## src/rtl/player_piano_pkg.sv

```systemverilog
// Shared player-piano definitions: mode encodings, song word layout and song_reader FSM states.
package player_piano_pkg;

  typedef enum logic [1:0] {
    JAM_SESH    = 2'b00,
    COMPOSER    = 2'b01,
    SONG_PLAYER = 2'b10
  } mode_e;

  localparam int unsigned NOTE_W   = 6;
  localparam int unsigned NOTE_LSB = 0;
  localparam int unsigned DUR_W    = 6;
  localparam int unsigned DUR_LSB  = 6;
  localparam int unsigned WORD_W   = 12;

  localparam logic [WORD_W-1:0] END_MARKER = 12'h000;

  typedef enum logic [2:0] {
    S_IDLE       = 3'd0,
    S_FETCH      = 3'd1,
    S_WAIT_ROM   = 3'd2,
    S_ISSUE      = 3'd3,
    S_WAIT_BEATS = 3'd4,
    S_DONE       = 3'd5
  } fsm_e;

  typedef struct packed {
    logic [DUR_W-1:0]  duration;
    logic [NOTE_W-1:0] note;
  } song_word_t;

  function automatic logic [WORD_W-1:0] mk_word(input logic [DUR_W-1:0]  dur,
                                                input logic [NOTE_W-1:0] note);
    return (WORD_W'(dur) << DUR_LSB) | (WORD_W'(note) << NOTE_LSB);
  endfunction

  function automatic logic [DUR_W-1:0] dur_of(input logic [WORD_W-1:0] w);
    return w[DUR_LSB +: DUR_W];
  endfunction

endpackage

```

## src/rtl/song_reader_if.sv

```systemverilog
// Note stream from song_reader to the note-to-sample stage.
interface song_reader_if #(
  parameter int unsigned IDX_W = 2
);
  import player_piano_pkg::*;

  logic [WORD_W-1:0] song_note;
  logic              load_new_note;
  logic              song_done;
  logic [IDX_W-1:0]  song_idx;

  modport master (output song_note, output load_new_note, output song_done, output song_idx);
  modport slave  (input  song_note, input  load_new_note, input  song_done, input  song_idx);

endinterface

```

## src/rtl/song_rom.sv

```systemverilog
// Synchronous-read song ROM, one-cycle latency, addressed {song, position}.
module song_rom
  import player_piano_pkg::*;
#(
  parameter int unsigned SONG_ADDR_W = 7,
  parameter int unsigned IDX_W       = 2
) (
  input  logic                         clk,
  input  logic [IDX_W+SONG_ADDR_W-1:0] addr,
  output logic [WORD_W-1:0]            data
);

  logic [IDX_W-1:0]       song;
  logic [SONG_ADDR_W-1:0] pos;
  logic [WORD_W-1:0]      word_c;

  assign song = addr[SONG_ADDR_W +: IDX_W];
  assign pos  = addr[SONG_ADDR_W-1:0];

  // Song 3 has no end marker: it runs off the top of its address space.
  always_comb begin
    word_c = END_MARKER;
    case (song)
      IDX_W'(0): if (pos == '0) word_c = mk_word(6'd2, 6'd4);
      IDX_W'(1): begin
        case (pos)
          SONG_ADDR_W'(0): word_c = mk_word(6'd0, 6'd4);
          SONG_ADDR_W'(1): word_c = mk_word(6'd0, 6'd6);
          SONG_ADDR_W'(2): word_c = mk_word(6'd1, 6'd8);
          default:         word_c = END_MARKER;
        endcase
      end
      IDX_W'(2): if (pos == '0) word_c = mk_word(6'd4, 6'd10);
      default:   word_c = (pos == '0) ? mk_word(6'd1, 6'd63)
                                      : mk_word(6'd0, {1'b1, pos[4:0]});
    endcase
  end

  always_ff @(posedge clk) data <= word_c;

endmodule

```

## src/rtl/song_reader.sv

```systemverilog
// Song-player sequencer: walks the current song in song_rom and strobes notes timed by beats.
// Build option SONG_LOOP_EN: after song_done the song restarts from its first word.
module song_reader
  import player_piano_pkg::*;
#(
  parameter int unsigned SONG_ADDR_W = 7,
  parameter int unsigned NUM_SONGS   = 4
) (
  input  logic          clk,
  input  logic          reset,
  input  logic [1:0]    state,
  input  logic          play,
  input  logic          next_song,
  input  logic          beat,
  song_reader_if.master notes
);

  localparam int unsigned IDX_W = (NUM_SONGS > 1) ? $clog2(NUM_SONGS) : 1;
`ifdef SONG_LOOP_EN
  localparam bit LOOP = 1'b1;
`else
  localparam bit LOOP = 1'b0;
`endif

  fsm_e                 cur, nxt;
  logic [SONG_ADDR_W:0] addr, addr_n;
  logic [IDX_W-1:0]     idx, idx_n, idx_inc;
  logic [DUR_W-1:0]     cnt, cnt_n, dur;
  logic                 hold, hold_n;
  logic [WORD_W-1:0]    note_q, note_n, rom_data, rom_word;
  logic                 load_q, load_n, done_q, done_n;
  logic                 active, is_end;

  assign active   = (state == SONG_PLAYER) && play;
  // The extra address bit marks a step past the last word; it reads as the end marker.
  assign rom_word = addr[SONG_ADDR_W] ? END_MARKER : rom_data;
  assign is_end   = (note_q == END_MARKER);
  assign dur      = dur_of(note_q);
  assign idx_inc  = (idx == IDX_W'(NUM_SONGS - 1)) ? '0 : idx + IDX_W'(1);

  song_rom #(
    .SONG_ADDR_W(SONG_ADDR_W),
    .IDX_W      (IDX_W)
  ) u_rom (
    .clk (clk),
    .addr({idx, addr[SONG_ADDR_W-1:0]}),
    .data(rom_data)
  );

  always_ff @(posedge clk or negedge reset) begin
    if (!reset) cur <= S_IDLE;
    else        cur <= nxt;
  end

  always_comb begin
    nxt = cur;
    if (next_song) begin
      nxt = S_IDLE;
    end else if (active) begin
      unique case (cur)
        S_IDLE:       if (!hold) nxt = S_FETCH;
        S_FETCH:      nxt = S_WAIT_ROM;
        S_WAIT_ROM:   nxt = S_ISSUE;
        S_ISSUE:      nxt = is_end ? S_DONE : ((dur == '0) ? S_FETCH : S_WAIT_BEATS);
        S_WAIT_BEATS: if (beat && cnt == DUR_W'(1)) nxt = S_FETCH;
        S_DONE:       nxt = LOOP ? S_FETCH : S_IDLE;
        default:      nxt = S_IDLE;
      endcase
    end
  end

  // Datapath next values and the registered strobes; hold blocks a restart until play is re-pressed.
  always_comb begin
    addr_n = addr;
    idx_n  = idx;
    cnt_n  = cnt;
    hold_n = hold & play;
    note_n = note_q;
    load_n = 1'b0;
    done_n = 1'b0;
    if (next_song) begin
      idx_n  = idx_inc;
      addr_n = '0;
      cnt_n  = '0;
      hold_n = 1'b0;
    end else if (active) begin
      unique case (cur)
        S_WAIT_ROM: begin
          note_n = rom_word;
          load_n = (rom_word != END_MARKER);
        end
        S_ISSUE: begin
          if (is_end)         done_n = 1'b1;
          else if (dur == '0) addr_n = addr + (SONG_ADDR_W+1)'(1);
          else                cnt_n  = dur;
        end
        S_WAIT_BEATS: begin
          if (beat) begin
            cnt_n = cnt - DUR_W'(1);
            if (cnt == DUR_W'(1)) addr_n = addr + (SONG_ADDR_W+1)'(1);
          end
        end
        S_DONE: begin
          addr_n = '0;
          hold_n = !LOOP;
        end
        default: ;
      endcase
    end
  end

  always_ff @(posedge clk or negedge reset) begin
    if (!reset) begin
      addr   <= '0;
      idx    <= '0;
      cnt    <= '0;
      hold   <= 1'b0;
      note_q <= END_MARKER;
      load_q <= 1'b0;
      done_q <= 1'b0;
    end else begin
      addr   <= addr_n;
      idx    <= idx_n;
      cnt    <= cnt_n;
      hold   <= hold_n;
      note_q <= note_n;
      load_q <= load_n;
      done_q <= done_n;
    end
  end

  assign notes.song_note     = note_q;
  assign notes.load_new_note = load_q;
  assign notes.song_done     = done_q;
  assign notes.song_idx      = idx;

endmodule

```

## src/flat_wrapper.sv

```systemverilog
// flat-port wrapper written by rule: the top's interface ports become plain ports
module song_reader_flat import player_piano_pkg::*;
#(
  parameter int unsigned SONG_ADDR_W = 7,
  parameter int unsigned NUM_SONGS   = 4
)
  (clk, reset, state, play, next_song, beat, notes_song_note, notes_load_new_note, notes_song_done, notes_song_idx);
  song_reader_if notes_i ();
  input  logic clk;
  input  logic reset;
  input  logic [1:0] state;
  input  logic play;
  input  logic next_song;
  input  logic beat;
  output wire logic [$bits(notes_i.song_note)-1:0] notes_song_note;
  output wire logic [$bits(notes_i.load_new_note)-1:0] notes_load_new_note;
  output wire logic [$bits(notes_i.song_done)-1:0] notes_song_done;
  output wire logic [$bits(notes_i.song_idx)-1:0] notes_song_idx;
  assign notes_song_note = notes_i.song_note;
  assign notes_load_new_note = notes_i.load_new_note;
  assign notes_song_done = notes_i.song_done;
  assign notes_song_idx = notes_i.song_idx;
  song_reader #(.SONG_ADDR_W(SONG_ADDR_W), .NUM_SONGS(NUM_SONGS)) u_core (.clk(clk), .reset(reset), .state(state), .play(play), .next_song(next_song), .beat(beat), .notes(notes_i));
endmodule
```

## config.mk

```make
export PLATFORM = ihp-sg13g2
export DESIGN_NAME = song_reader_flat
export DESIGN_NICKNAME = d
export VERILOG_FILES = /design/src/rtl/player_piano_pkg.sv /design/src/rtl/song_reader_if.sv /design/src/rtl/song_rom.sv /design/src/rtl/song_reader.sv /design/src/flat_wrapper.sv
export SDC_FILE = /design/constraint.sdc
export NUM_CORES = 1
export LEC_CHECK = 0
export BUFFER_PORTS_ARGS = -buffer_cell sg13g2_buf_2
export CAP_MARGIN = 40
export CORE_MARGIN = 22
export CORE_UTILIZATION = 53
export CTS_CLUSTER_DIAMETER = 120
export DETAILED_ROUTE_END_ITERATION = 16
export PLACE_DENSITY = 0.78
export SLEW_MARGIN = 10
export SYNTH_ARGS = -nofsm -noshare
export SYNTH_HDL_FRONTEND = slang
export SYNTH_SLANG_ARGS = --single-unit
```

## constraint.sdc

```tcl
create_clock -name clk -period 1.23 [get_ports clk]
set_clock_uncertainty 0.15 [all_clocks]
set_input_delay 0.123 -clock clk [delete_from_list [all_inputs] [get_ports clk]]
set_output_delay 0.123 -clock clk [all_outputs]
set_load 0.03 [all_outputs]
```

; ---- Word-level counts from Yosys, hierarchy flattened
; Index checks and enable logic that the tools add are counted.
[classes]
bitwise_logic = 2
n_mux = 37
addsub = 3
n_eq_ne = 19
n_reduce_logical = 15
[op_table]
columns = operator, count
row1 = 8-bit two-way mux, 7
row2 = 12-bit case mux with 3 select lines, 1
row3 = 6-bit two-way mux, 5
row4 = 8-bit case mux with 3 select lines, 1
row5 = 7-bit case mux with 3 select lines, 1
row6 = 3-bit two-way mux, 6
row7 = 3-bit case mux with 5 select lines, 1
row8 = 12-bit zero test, 1
row9 = 12-bit two-way mux, 1
row10 = 3-bit != test (second input constant), 4
row11 = 6-bit case mux with 2 select lines, 1
row12 = 12-bit nonzero test, 1
row13 = 1-bit two-way mux, 10
row14 = 9-bit two-way mux, 1
row15 = 3-bit by 2-bit != test with 1-bit output (second input constant), 3
row16 = 8-bit by 1-bit adder with 8-bit output (second input constant), 1
row17 = 7-bit by 1-bit == test with 1-bit output (second input constant), 1
row18 = 7-bit by 2-bit == test with 1-bit output (second input constant), 1
row19 = 7-bit zero test, 1
row20 = 7-bit two-way mux, 1
row21 = 2-bit == test (second input constant), 3
row22 = 3-bit by 2-bit == test with 1-bit output (second input constant), 2
row23 = 3-bit == test (second input constant), 2
row24 = 6-bit by 1-bit == test with 1-bit output (second input constant), 1
row25 = 17 further kinds, 19
[word_totals]
regBits = 46
out_inout_bits = 16

; ---- Depth between registers and ports, before layout
; Gate-level depths: netlist of run 1.
[logic_depth]
word_depth = 6
mapped_depth = 7

; ---- By module
; Synthesis of run 1 repeated with hierarchy kept, for this count alone.
[unflattened]
hier_cells = 258
hier_area_um2 = 4330.9
[by_module_without_submodules]
columns = mod, cells_per_inst, seq_area_each_um2, instances, area_per_inst_um2
row1 = song_reader, 214, 1665.6, 1, 3539.9
row2 = song_rom, 44, 440.9, 1, 791.0

; ---- Worst setup path after synthesis of run 1
; No wires, ideal clock.
[synth_path]
path_type = register -> register
startpoint = register u_core.note_q[3], in the netlist u_core.notes.song_note[3]
endpoint = register u_core.addr[3]
path_buffers = 1
setup_slack_ps = 22
period_less_slack_ps = 1208
arrival_time_ps = 939
stages_incl_launch_ff = 7
setup_ps = 119
required_time_ps = 961
cell_sequence = dfrbpq_1 -> or4_1 -> nor4_2 -> a221oi_1 -> buf_4 -> and4_1 -> a21o_1
[synth_between]
elab_chain_cells = 3
[synth_rtl]
columns = element, line_no
row1 = from (decl), song_reader.sv:30  ; logic [WORD_W-1:0] note_q, note_n, rom_data, rom_word;
row2 = from (signal assigned), song_reader.sv:126  ; note_q <= note_n;
row3 = 12-bit zero test, song_reader.sv:37  ; assign is_end = (note_q == END_MARKER);
row4 = 3-bit != test (no source line), -
row5 = 6-bit AND reduction (no source line), -
row6 = to (signal assigned), song_reader.sv:122  ; addr <= addr_n;
row7 = to (decl), song_reader.sv:26  ; logic [SONG_ADDR_W:0] addr, addr_n;
; No other way between the ends.
; A chain may end at the register's enable or synchronous reset.

; ---- Worst setup path after layout of run 1
[layout_path]
startpoint = register u_core.cnt[3]
endpoint = register u_core.addr[0]
[layout_between]
elab_chain_cells = 3
[layout_rtl]
columns = element, line_no
row1 = from (decl), song_reader.sv:28  ; logic [DUR_W-1:0] cnt, cnt_n, dur;
row2 = from (signal assigned), song_reader.sv:124  ; cnt <= cnt_n;
row3 = 6-bit by 1-bit == test with 1-bit output, song_reader.sv:100  ; if (cnt == DUR_W'(1)) addr_n = addr + (SONG_ADDR_W+1)'(1);
row4 = 3-bit by 2-bit != test with 1-bit output (no source line), -
row5 = 6-bit AND reduction (no source line), -
; No other way between the ends.

==> results.yml, run 1 <==
detailed_routing:
  vias: 1945
  route.metal4.wl_um: 120
  drc: 0
  drtIter0Drc: 120
  wl_metal2_um: 4200
  route.metal3.wl_um: 2970
  firstDrtPassIters: 4
  drt-wirelength-per-cell_um: 21.4
  viasPerCell: 5.72
  final_antenna_net_count: 0
  routed_wl_um: 7290
critical_path:
  cp_data_required_time_ps: 1180
  r2r_setup_slack_ps: -120
  cp-start-kind: "flip-flop"
  rr_worst_depth: 7
  end_kind: "flip-flop"
  arrival_ps: 1300
  reg2reg_to: "u_core.addr[0]"
  critPathMaxFanout: 7
  critPathMaxStageDelay_ps: 210
  worstPathCellList: "nor3_2 -> nand4_1 -> a221oi_1 -> buf_2 -> buf_2 -> a21o_1 -> o21ai_1"
  cpLargestDelayFamily: "compound AO/OA/AOI/OAI gates"
  crit_slowest_cell: "a221oi_1"
  reg2reg_from: "u_core.cnt[3]"
  crit_buf_inv: 2
  crit_path_frequent_cell: "buf_2"
  worstSetupPathType: "flip-flop to flip-flop"
power:
  ir_drop_mv: 6.13
  sw_frac_of_total_pct: 22.1
  power_density_nw_per_um2: 706
  seq_power_share_pct: 62.9
  p_clk_share_pct: 15.7
  pwr-share-comb_pct: 21.4
  p_sw_w: 0.000755
  p_int_w: 0.00266
  p_leak_nw: 171
status:
  violations: "negative setup slack"
  status: "finished, violations left"
synth:
  seq_area_frac_synth_pct: 49.6
  yosysWarnings: 1
  syn-cell-area_um2: 3950
  synth_flop_cell: "dfrbpq_1"
  synth_cell_types: 40
  syn_area_per_cell_um2: 16.7
  synth-seq-cells: 40
  netlist_instances: 237
die:
  die_height_um: 130
  core_um2: 7150
  fp.dieW_um: 130
  pin_count: 23
  initial_core_util_pct: 55.3
  rows: 22
  die-area_um2: 17000
  n_tap_cell: 0
grt:
  grt_first_pass_wirelength_um: 11700
  grt_pass1_vias: 1983
  grt_max_degree: 9
  globalRoute.totalOverflow: 0
  grtUsageTotal_pct: 6.03
  antenna_found_initial: 0
clock_network:
  path_clk_slew_ps: 40
  clock_path_buffers: 2
  h-tree-depth: 3
  cts_tree: "done"
  cts_num_sinks: 40
  clockRootBuffer: "buf_4"
  numCtsBuffers: 9
  clk_latency_ps: 230
finish:
  design_area_um2: 4830
  fin_cells: 340
  diodes: 0
  most-common-layout-cells: "buf_1 (54), buf_2 (35), dfrbpq_1 (35)"
  finish.utilization_pct: 67.6
  area_growth_pct: 22.3
  nNetsFinal: 349
  fillCellCount: 359
  final_common_cell: "buf_1"
  drive_above_1_share_pct: 18.8
sta:
  rsz0062_at_grt: "true"
  finalSetupViolations: 22
  worst_slew_pin_slew_ps: 241
  fin_ws_ps: -116
  slew_headroom_pct: 90.4
  hold_viol: 0
  fin_setup_tns_ps: -1460
  drv_slew: 0
  fmax_mhz: 743
  min_period_ps: 1350
  drv_fanout: 0
  fin_crit_sh_pct: 109
placed_design:
  placed_area_um2: 4520
  portBuffers: 19
  place_congestion: 0.508
  placement.setup.worst_slack_ps: -142
  dp_cells: 313
  hpwl_um: 5500
min_path:
  hold_path_startpoint: "next_song"
  holdCritPathClass: "input pin to flip-flop"
  min_to: "u_core.cnt[1]"
  holdPathStages: 3
flow_run:
  cap_viol_max_count: 0
-- cells by family (layout without fill, tap and decap cells) --
family	count (synthesis)	after routing	synth area share, %
buf+inv	31	124	6.53
other cells	2	12	0.368
compound gates	52	52	13.6
flops	40	40	49.6
mux	11	11	5.06
xor+xnor	3	3	1.10
simple gates	98	98	23.7
-- cell type report --
type	count	area [um^2]	share of cell area, %
timing repair buffer	95	811	16.8
tie	12	87.1	1.80
clock buffer	9	131	2.70
sequential	40	1970	40.8
inverter	20	111	2.29
multi-input combinational	164	1720	35.6
-- sequential cells by signal (all words and copies together) (netlist names), 2 cells and up --
name                    flops
u_core.notes.song_note      9
u_core.u_rom.data           9
u_core.addr                 8
u_core.cnt                  6
u_core.cur                  3
u_core.notes.song_idx       2
-- worst min-delay path: stages --
cell,delay (ps)
buf_2,90
buf_1,110
a21oi_1,40
-- stage by stage --
stage / power (W) / hold slack (ps)
3_3_place_gp: 0.00284 / 127
6_report: 0.00341 / 31.2
3_5_place_dp: 0.00286 / 128
2_1_floorplan: 0.00266 / 59.6
4_1_cts: 0.00341 / 17.1
5_1_grt: 0.00356 / 18.6
-- cell usage after synthesis (all sizes together) (3+ instances only) --
library cell  count  area share (%)
buf              11             3.7
nor2             15             2.9
nor2b            14             3.3
nand4             3            0.83
or3               3            0.97
nand3            10             2.3
dfrbpq           40              50
inv              20             2.8
o21ai            20             4.6
a21oi            11             2.7
or2               4            0.92
nor3              7             1.8
nand2            16             3.1
mux2             11             5.1
nor4              5             1.7
and2              3            0.69
a21o             10             3.2
a22oi            10             2.7
nand2b           10             2.4
-- worst max-delay path by stage --
| stage | from | end | cells after the start |
|---|---|---|---|
| floorplan | u_core.notes.song_note[3] | u_core.addr[3] | 6 |
| global placement | next_song | u_core.addr[5] | 8 |
| detailed placement | next_song | u_core.addr[1] | 8 |
| CTS | u_core.cnt[3] | u_core.addr[0] | 7 |
| global route | u_core.cnt[3] | u_core.addr[7] | 7 |
| finish | u_core.cnt[3] | u_core.addr[0] | 7 |
-- power groups by stage --
stage	Clock [W]	Sequential, W	Combinational, W
after detailed placement	0	0.00216	0.000697
after CTS	0.000550	0.00214	0.000715
after global routing	0.000601	0.00216	0.000804
after global placement	0	0.00216	0.000680
final	0.000536	0.00215	0.000730
after floorplan	0	0.00221	0.000448
-- routing by layer --
layer,vias up,global-route usage (%),part of all wire (%)
Metal5,-,0,0
Metal2,866,15.6,58
Metal3,33,9.30,41
Metal1,1046,-,-
Metal4,0,0,1.6
-- repair_timing --
action                                  4_1_cts  5_1_grt
setup buffers                                11        8
endpoints found under the setup margin       16       24
hold buffers                                  3        0
gates cloned                                  0        0
pin swaps                                    13        9
hold endpoints to repair                      5        0
resized for setup                             6        6
Note: power is estimated with default switching activity, not from simulation.
==> inputs of run 2 (changes only) <==
--- a/config.mk
+++ b/config.mk
@@ -12,6 +12,7 @@
 export CTS_CLUSTER_DIAMETER = 120
 export DETAILED_ROUTE_END_ITERATION = 16
 export PLACE_DENSITY = 0.78
+export SKIP_LAST_GASP = 1
 export SLEW_MARGIN = 10
 export SYNTH_ARGS = -nofsm -noshare
 export SYNTH_HDL_FRONTEND = slang
==> run 2 against run 1 <==
Net effect:
- utilization unchanged
- the run still ends with negative setup slack unresolved
- highest routed layer unchanged
- power about the same
- die area unchanged
- count of clock-buffer cells in the layout is the same
- cell area did not move
- largest power group unchanged
- critical endpoint unchanged
- largest cell class unchanged
- maximum frequency fell by 0.13%
==> results.yml, run 2 (synthesis gave the netlist of run 1 again) <==
clock_network:
  cts_num_sinks: 40
  clock_path_buffers: 2
  clk_latency_ps: 220
  path_clk_slew_ps: 40
  h-tree-depth: 3
  clockRootBuffer: "buf_4"
  numCtsBuffers: 9
  cts_tree: "done"
critical_path:
  critPathMaxFanout: 7
  worstPathCellList: "nor3_2 -> nand4_1 -> a221oi_1 -> buf_2 -> buf_2 -> a21o_1 -> o21ai_1"
  critPathMaxStageDelay_ps: 210
  crit_slowest_cell: "a221oi_1"
  crit_path_frequent_cell: "buf_2"
  cpLargestDelayFamily: "compound AO/OA/AOI/OAI gates"
  cp_data_required_time_ps: 1180
  worstSetupPathType: "flip-flop to flip-flop"
  arrival_ps: 1300
  end_kind: "flip-flop"
  cp-start-kind: "flip-flop"
  crit_buf_inv: 2
die:
  fp.dieW_um: 130
  die-area_um2: 17000
  rows: 22
  initial_core_util_pct: 55.3
  n_tap_cell: 0
  core_um2: 7150
  die_height_um: 130
  pin_count: 23
sta:
  fin_ws_ps: -118
  drv_slew: 0
  fin_crit_sh_pct: 110
  worst_slew_pin_slew_ps: 241
  min_period_ps: 1350
  slew_headroom_pct: 90.4
  rsz0062_at_grt: "true"
  fmax_mhz: 742
  holdWs_ps: 34.3
  fin_setup_tns_ps: -1460
  finalSetupViolations: 22
  hold_viol: 0
  drv_fanout: 0
min_path:
  holdCritPathClass: "input pin to flip-flop"
finish:
  nNetsFinal: 349
  most-common-layout-cells: "buf_1 (54), buf_2 (35), dfrbpq_1 (35)"
  drive_above_1_share_pct: 18.8
  design_area_um2: 4830
  final_common_cell: "buf_1"
  area_growth_pct: 22.3
  fin_cells: 340
  diodes: 0
placed_design:
  dp_cells: 313
  place_congestion: 0.508
  portBuffers: 19
  placement.setup.worst_slack_ps: -142
  hpwl_um: 5500
  placed_area_um2: 4520
power:
  ir_drop_mv: 6.13
  p_leak_nw: 171
  power_density_nw_per_um2: 706
  sw_frac_of_total_pct: 22.1
  p_clk_share_pct: 15.7
  p_sw_w: 0.000754
  seq_power_share_pct: 62.9
  pwr-share-comb_pct: 21.4
  p_int_w: 0.00266
detailed_routing:
  viasPerCell: 5.70
  drt-wirelength-per-cell_um: 21.4
  routed_wl_um: 7280
  vias: 1938
  drc: 0
  final_antenna_net_count: 0
  firstDrtPassIters: 4
  drtIter0Drc: 138
flow_run:
  cap_viol_max_count: 0
grt:
  grt_max_degree: 9
  grt_first_pass_wirelength_um: 11600
  grt_pass1_vias: 1977
  globalRoute.totalOverflow: 0
  grtUsageTotal_pct: 6.02
  antenna_found_initial: 0
status:
  violations: "negative setup slack"
  status: "finished, violations left"
[run 2: power by group through the flow]
| stage | Sequential, W | Clock (W) | Combinational (W) |
|---|---|---|---|
| 2_1_floorplan | 0.00221 | 0 | 0.000448 |
| 6_report | 0.00215 | 0.000534 | 0.000730 |
| 5_1_grt | 0.00216 | 0.000601 | 0.000805 |
| 3_3_place_gp | 0.00216 | 0 | 0.000680 |
| 3_5_place_dp | 0.00216 | 0 | 0.000697 |
| 4_1_cts | 0.00214 | 0.000550 | 0.000715 |
[run 2: tightest hold or removal path, cell delays in order]
cell and delay (ps):
buf_2 90, buf_1 110, a21oi_1 40
[run 2: worst paths after layout]
kind | to | startpoint | slack [ps] | cells after the start
max | u_core.addr[0] | u_core.cnt[3] | -120 | 7
min | u_core.cnt[1] | next_song | 30 | 3
max reg2reg | u_core.addr[0] | u_core.cnt[3] | -120 | 7
min reg2reg | u_core.hold | u_core.hold | 140 | 2
max in group asynchronous | u_core.hold | reset | 260 | 3
min in group asynchronous | u_core.notes.song_idx[0] | reset | 360 | 2
[run 2: what timing repair did]
item                                   in CTS  in global routing
endpoints found under the hold margin       5                  0
resized for setup                           6                  6
setup endpoints to repair                  16                 24
hold buffers                                3                  0
pin swaps                                  10                  9
setup buffers                              11                  8
[run 2: layout make-up]
class	instances	area, um^2
Tie cell	12	87.1
Timing Repair Buffer	95	811
Fill cell	359	2320
Inverter	20	111
Clock buffer	9	131
Sequential cell	40	1970
Multi-Input combinational cell	164	1720
[run 2: through the flow]
step	util (%)	total power [W]
5_1_grt	67.6	0.00356
3_3_place_gp	63.2	0.00284
4_1_cts	67.0	0.00341
6_report	67.6	0.00341
2_1_floorplan	-	0.00266
3_5_place_dp	63.2	0.00286
[run 2: routing by layer]
layer   global-route usage [%]  routed length, um  share of wire (%)
Metal5                       0                  0                  0
Metal4                       0                137                1.9
Metal3                    9.27               2990                 41
Metal2                    15.6               4150                 57
==> inputs of run 3 (changes only) <==
--- a/config.mk
+++ b/config.mk
@@ -9,9 +9,9 @@
 export CAP_MARGIN = 40
 export CORE_MARGIN = 22
 export CORE_UTILIZATION = 53
-export CTS_CLUSTER_DIAMETER = 120
 export DETAILED_ROUTE_END_ITERATION = 16
 export PLACE_DENSITY = 0.78
+export SKIP_CTS_REPAIR_TIMING = 1
 export SKIP_LAST_GASP = 1
 export SLEW_MARGIN = 10
 export SYNTH_ARGS = -nofsm -noshare
==> run 3 against run 2 <==
Net effect:
- the run still ends with negative setup slack unresolved
- utilization fell by 0.99 points
- clock power barely moved
- power fell by 0.42%
- sequential power barely moved
- die area did not move
- non-clock buffer count fell by 9
- largest cell class unchanged
- highest routed layer unchanged
==> results.yml, run 3 (synthesis gave the netlist of run 1 again) <==
status:
  status: "finished, violations left"
  violations: "negative setup slack"
grt:
  globalRoute.totalOverflow: 0
  antenna_found_initial: 0
  grtUsageTotal_pct: 5.85
  grt_first_pass_wirelength_um: 11400
  grt_max_degree: 9
  grt_pass1_vias: 1920
sta:
  holdWs_ps: 21.1
  min_period_ps: 1370
  fin_crit_sh_pct: 111
  drv_fanout: 0
  fin_ws_ps: -136
  finalSetupViolations: 14
  worst_slew_pin_slew_ps: 241
  drv_slew: 0
  slew_headroom_pct: 90.4
  rsz0062_at_grt: "true"
  fmax_mhz: 732
  hold_viol: 0
die:
  die_height_um: 130
  die-area_um2: 17000
  rows: 22
  pin_count: 23
  core_um2: 7150
  n_tap_cell: 0
  fp.dieW_um: 130
  initial_core_util_pct: 55.3
clock_network:
  clockRootBuffer: "buf_4"
  numCtsBuffers: 9
  path_clk_slew_ps: 40
  clock_path_buffers: 2
  h-tree-depth: 3
  cts_tree: "done"
  clk_latency_ps: 230
  cts_num_sinks: 40
finish:
  finish.utilization_pct: 66.6
  fillCellCount: 364
  drive_above_1_share_pct: 17.2
  final_common_cell: "buf_1"
  diodes: 0
  most-common-layout-cells: "buf_1 (49), dfrbpq_1 (38), buf_2 (31)"
  area_growth_pct: 20.5
  nNetsFinal: 340
placed_design:
  place_congestion: 0.508
  portBuffers: 19
  hpwl_um: 5500
detailed_routing:
  wl_metal2_um: 3980
  route.metal4.wl_um: 113
  drtIter0Drc: 86
  drt-wirelength-per-cell_um: 21.3
  route.metal3.wl_um: 2960
  firstDrtPassIters: 4
  final_antenna_net_count: 0
  vias: 1888
  routed_wl_um: 7060
  drc: 0
  viasPerCell: 5.70
power:
  finalPower_w: 0.00340
  p_leak_nw: 174
  ir_drop_mv: 6.13
  power_density_nw_per_um2: 714
critical_path:
  arrival_ps: 1320
  cp-start-kind: "flip-flop"
  critPathMaxFanout: 7
  worstSetupPathType: "flip-flop to flip-flop"
  end_kind: "flip-flop"
  cp_data_required_time_ps: 1180
min_path:
  holdCritPathClass: "input pin to flip-flop"
flow_run:
  cap_viol_max_count: 0
==> run 3: cell count changes in the layout (fill, tap and decap cells not counted), sizes merged <==
| cell | previous run | this run |
|---|---|---|
| buf | 101 | 92 |
==> run 3: final timing paths <==
kind / from / to / slack, ps / cells after the start
worst min register to register: u_core.hold / u_core.hold / 140 / 2
max in group asynchronous: reset / u_core.addr[3] / 260 / 3
worst max register to register: u_core.cnt[1] / u_core.addr[7] / -140 / 7
worst max-delay path: u_core.cnt[1] / u_core.addr[7] / -140 / 7
min in group asynchronous: reset / u_core.notes.song_idx[0] / 350 / 2
worst min-delay path: next_song / u_core.cnt[1] / 20 / 3
==> run 3: report_power, final <==
| part | internal, W | switching [W] |
|---|---|---|
| combinational | 0.000317 | 0.000400 |
| clock | 0.000268 | 0.000267 |
| sequential | 0.00206 | 0.0000834 |
| total | 0.00265 | 0.000750 |
==> run 3: routing by layer <==
layer   vias up  share of wire (%)  GRT usage [%]
Metal1     1027                  -              -
Metal2      834                 56           15.1
Metal3       27                 42           9.07
Metal4        0                1.6              0
Metal5        -                  0              0
==> run 3: layout make-up <==
cell class / instances / area [um^2] / share of cell area, %
inverters: 20 / 111 / 2.33
repair buffers: 86 / 738 / 15.5
flip-flops and latches: 40 / 1960 / 41.3
multi-input cells: 164 / 1730 / 36.3
tie cells: 12 / 87.1 / 1.83
clock buffers: 9 / 131 / 2.74
==> run 3: through the flow <==
| stage | setup TNS, ps | instance area, um^2 | worst slack, ps | std cells |
|---|---|---|---|---|
| detailed placement | -864 | 4520 | -142 | 313 |
| floorplan | 0 | 4020 | 22.2 | 247 |
| CTS | -934 | 4650 | -135 | 322 |
| finish | -1200 | 4760 | -136 | 331 |
| global route | -2460 | 4760 | -205 | 331 |
| global placement | -518 | 4520 | -92.6 | 313 |
==> run 3: worst max-delay path, stage by stage, from the launching register on <==
cell      delay [ps]
dfrbpq_2         190
nor3_2           100
nand4_1          140
a221oi_1         230
buf_2            170
buf_1             90
a21o_1           110
o21ai_1           60
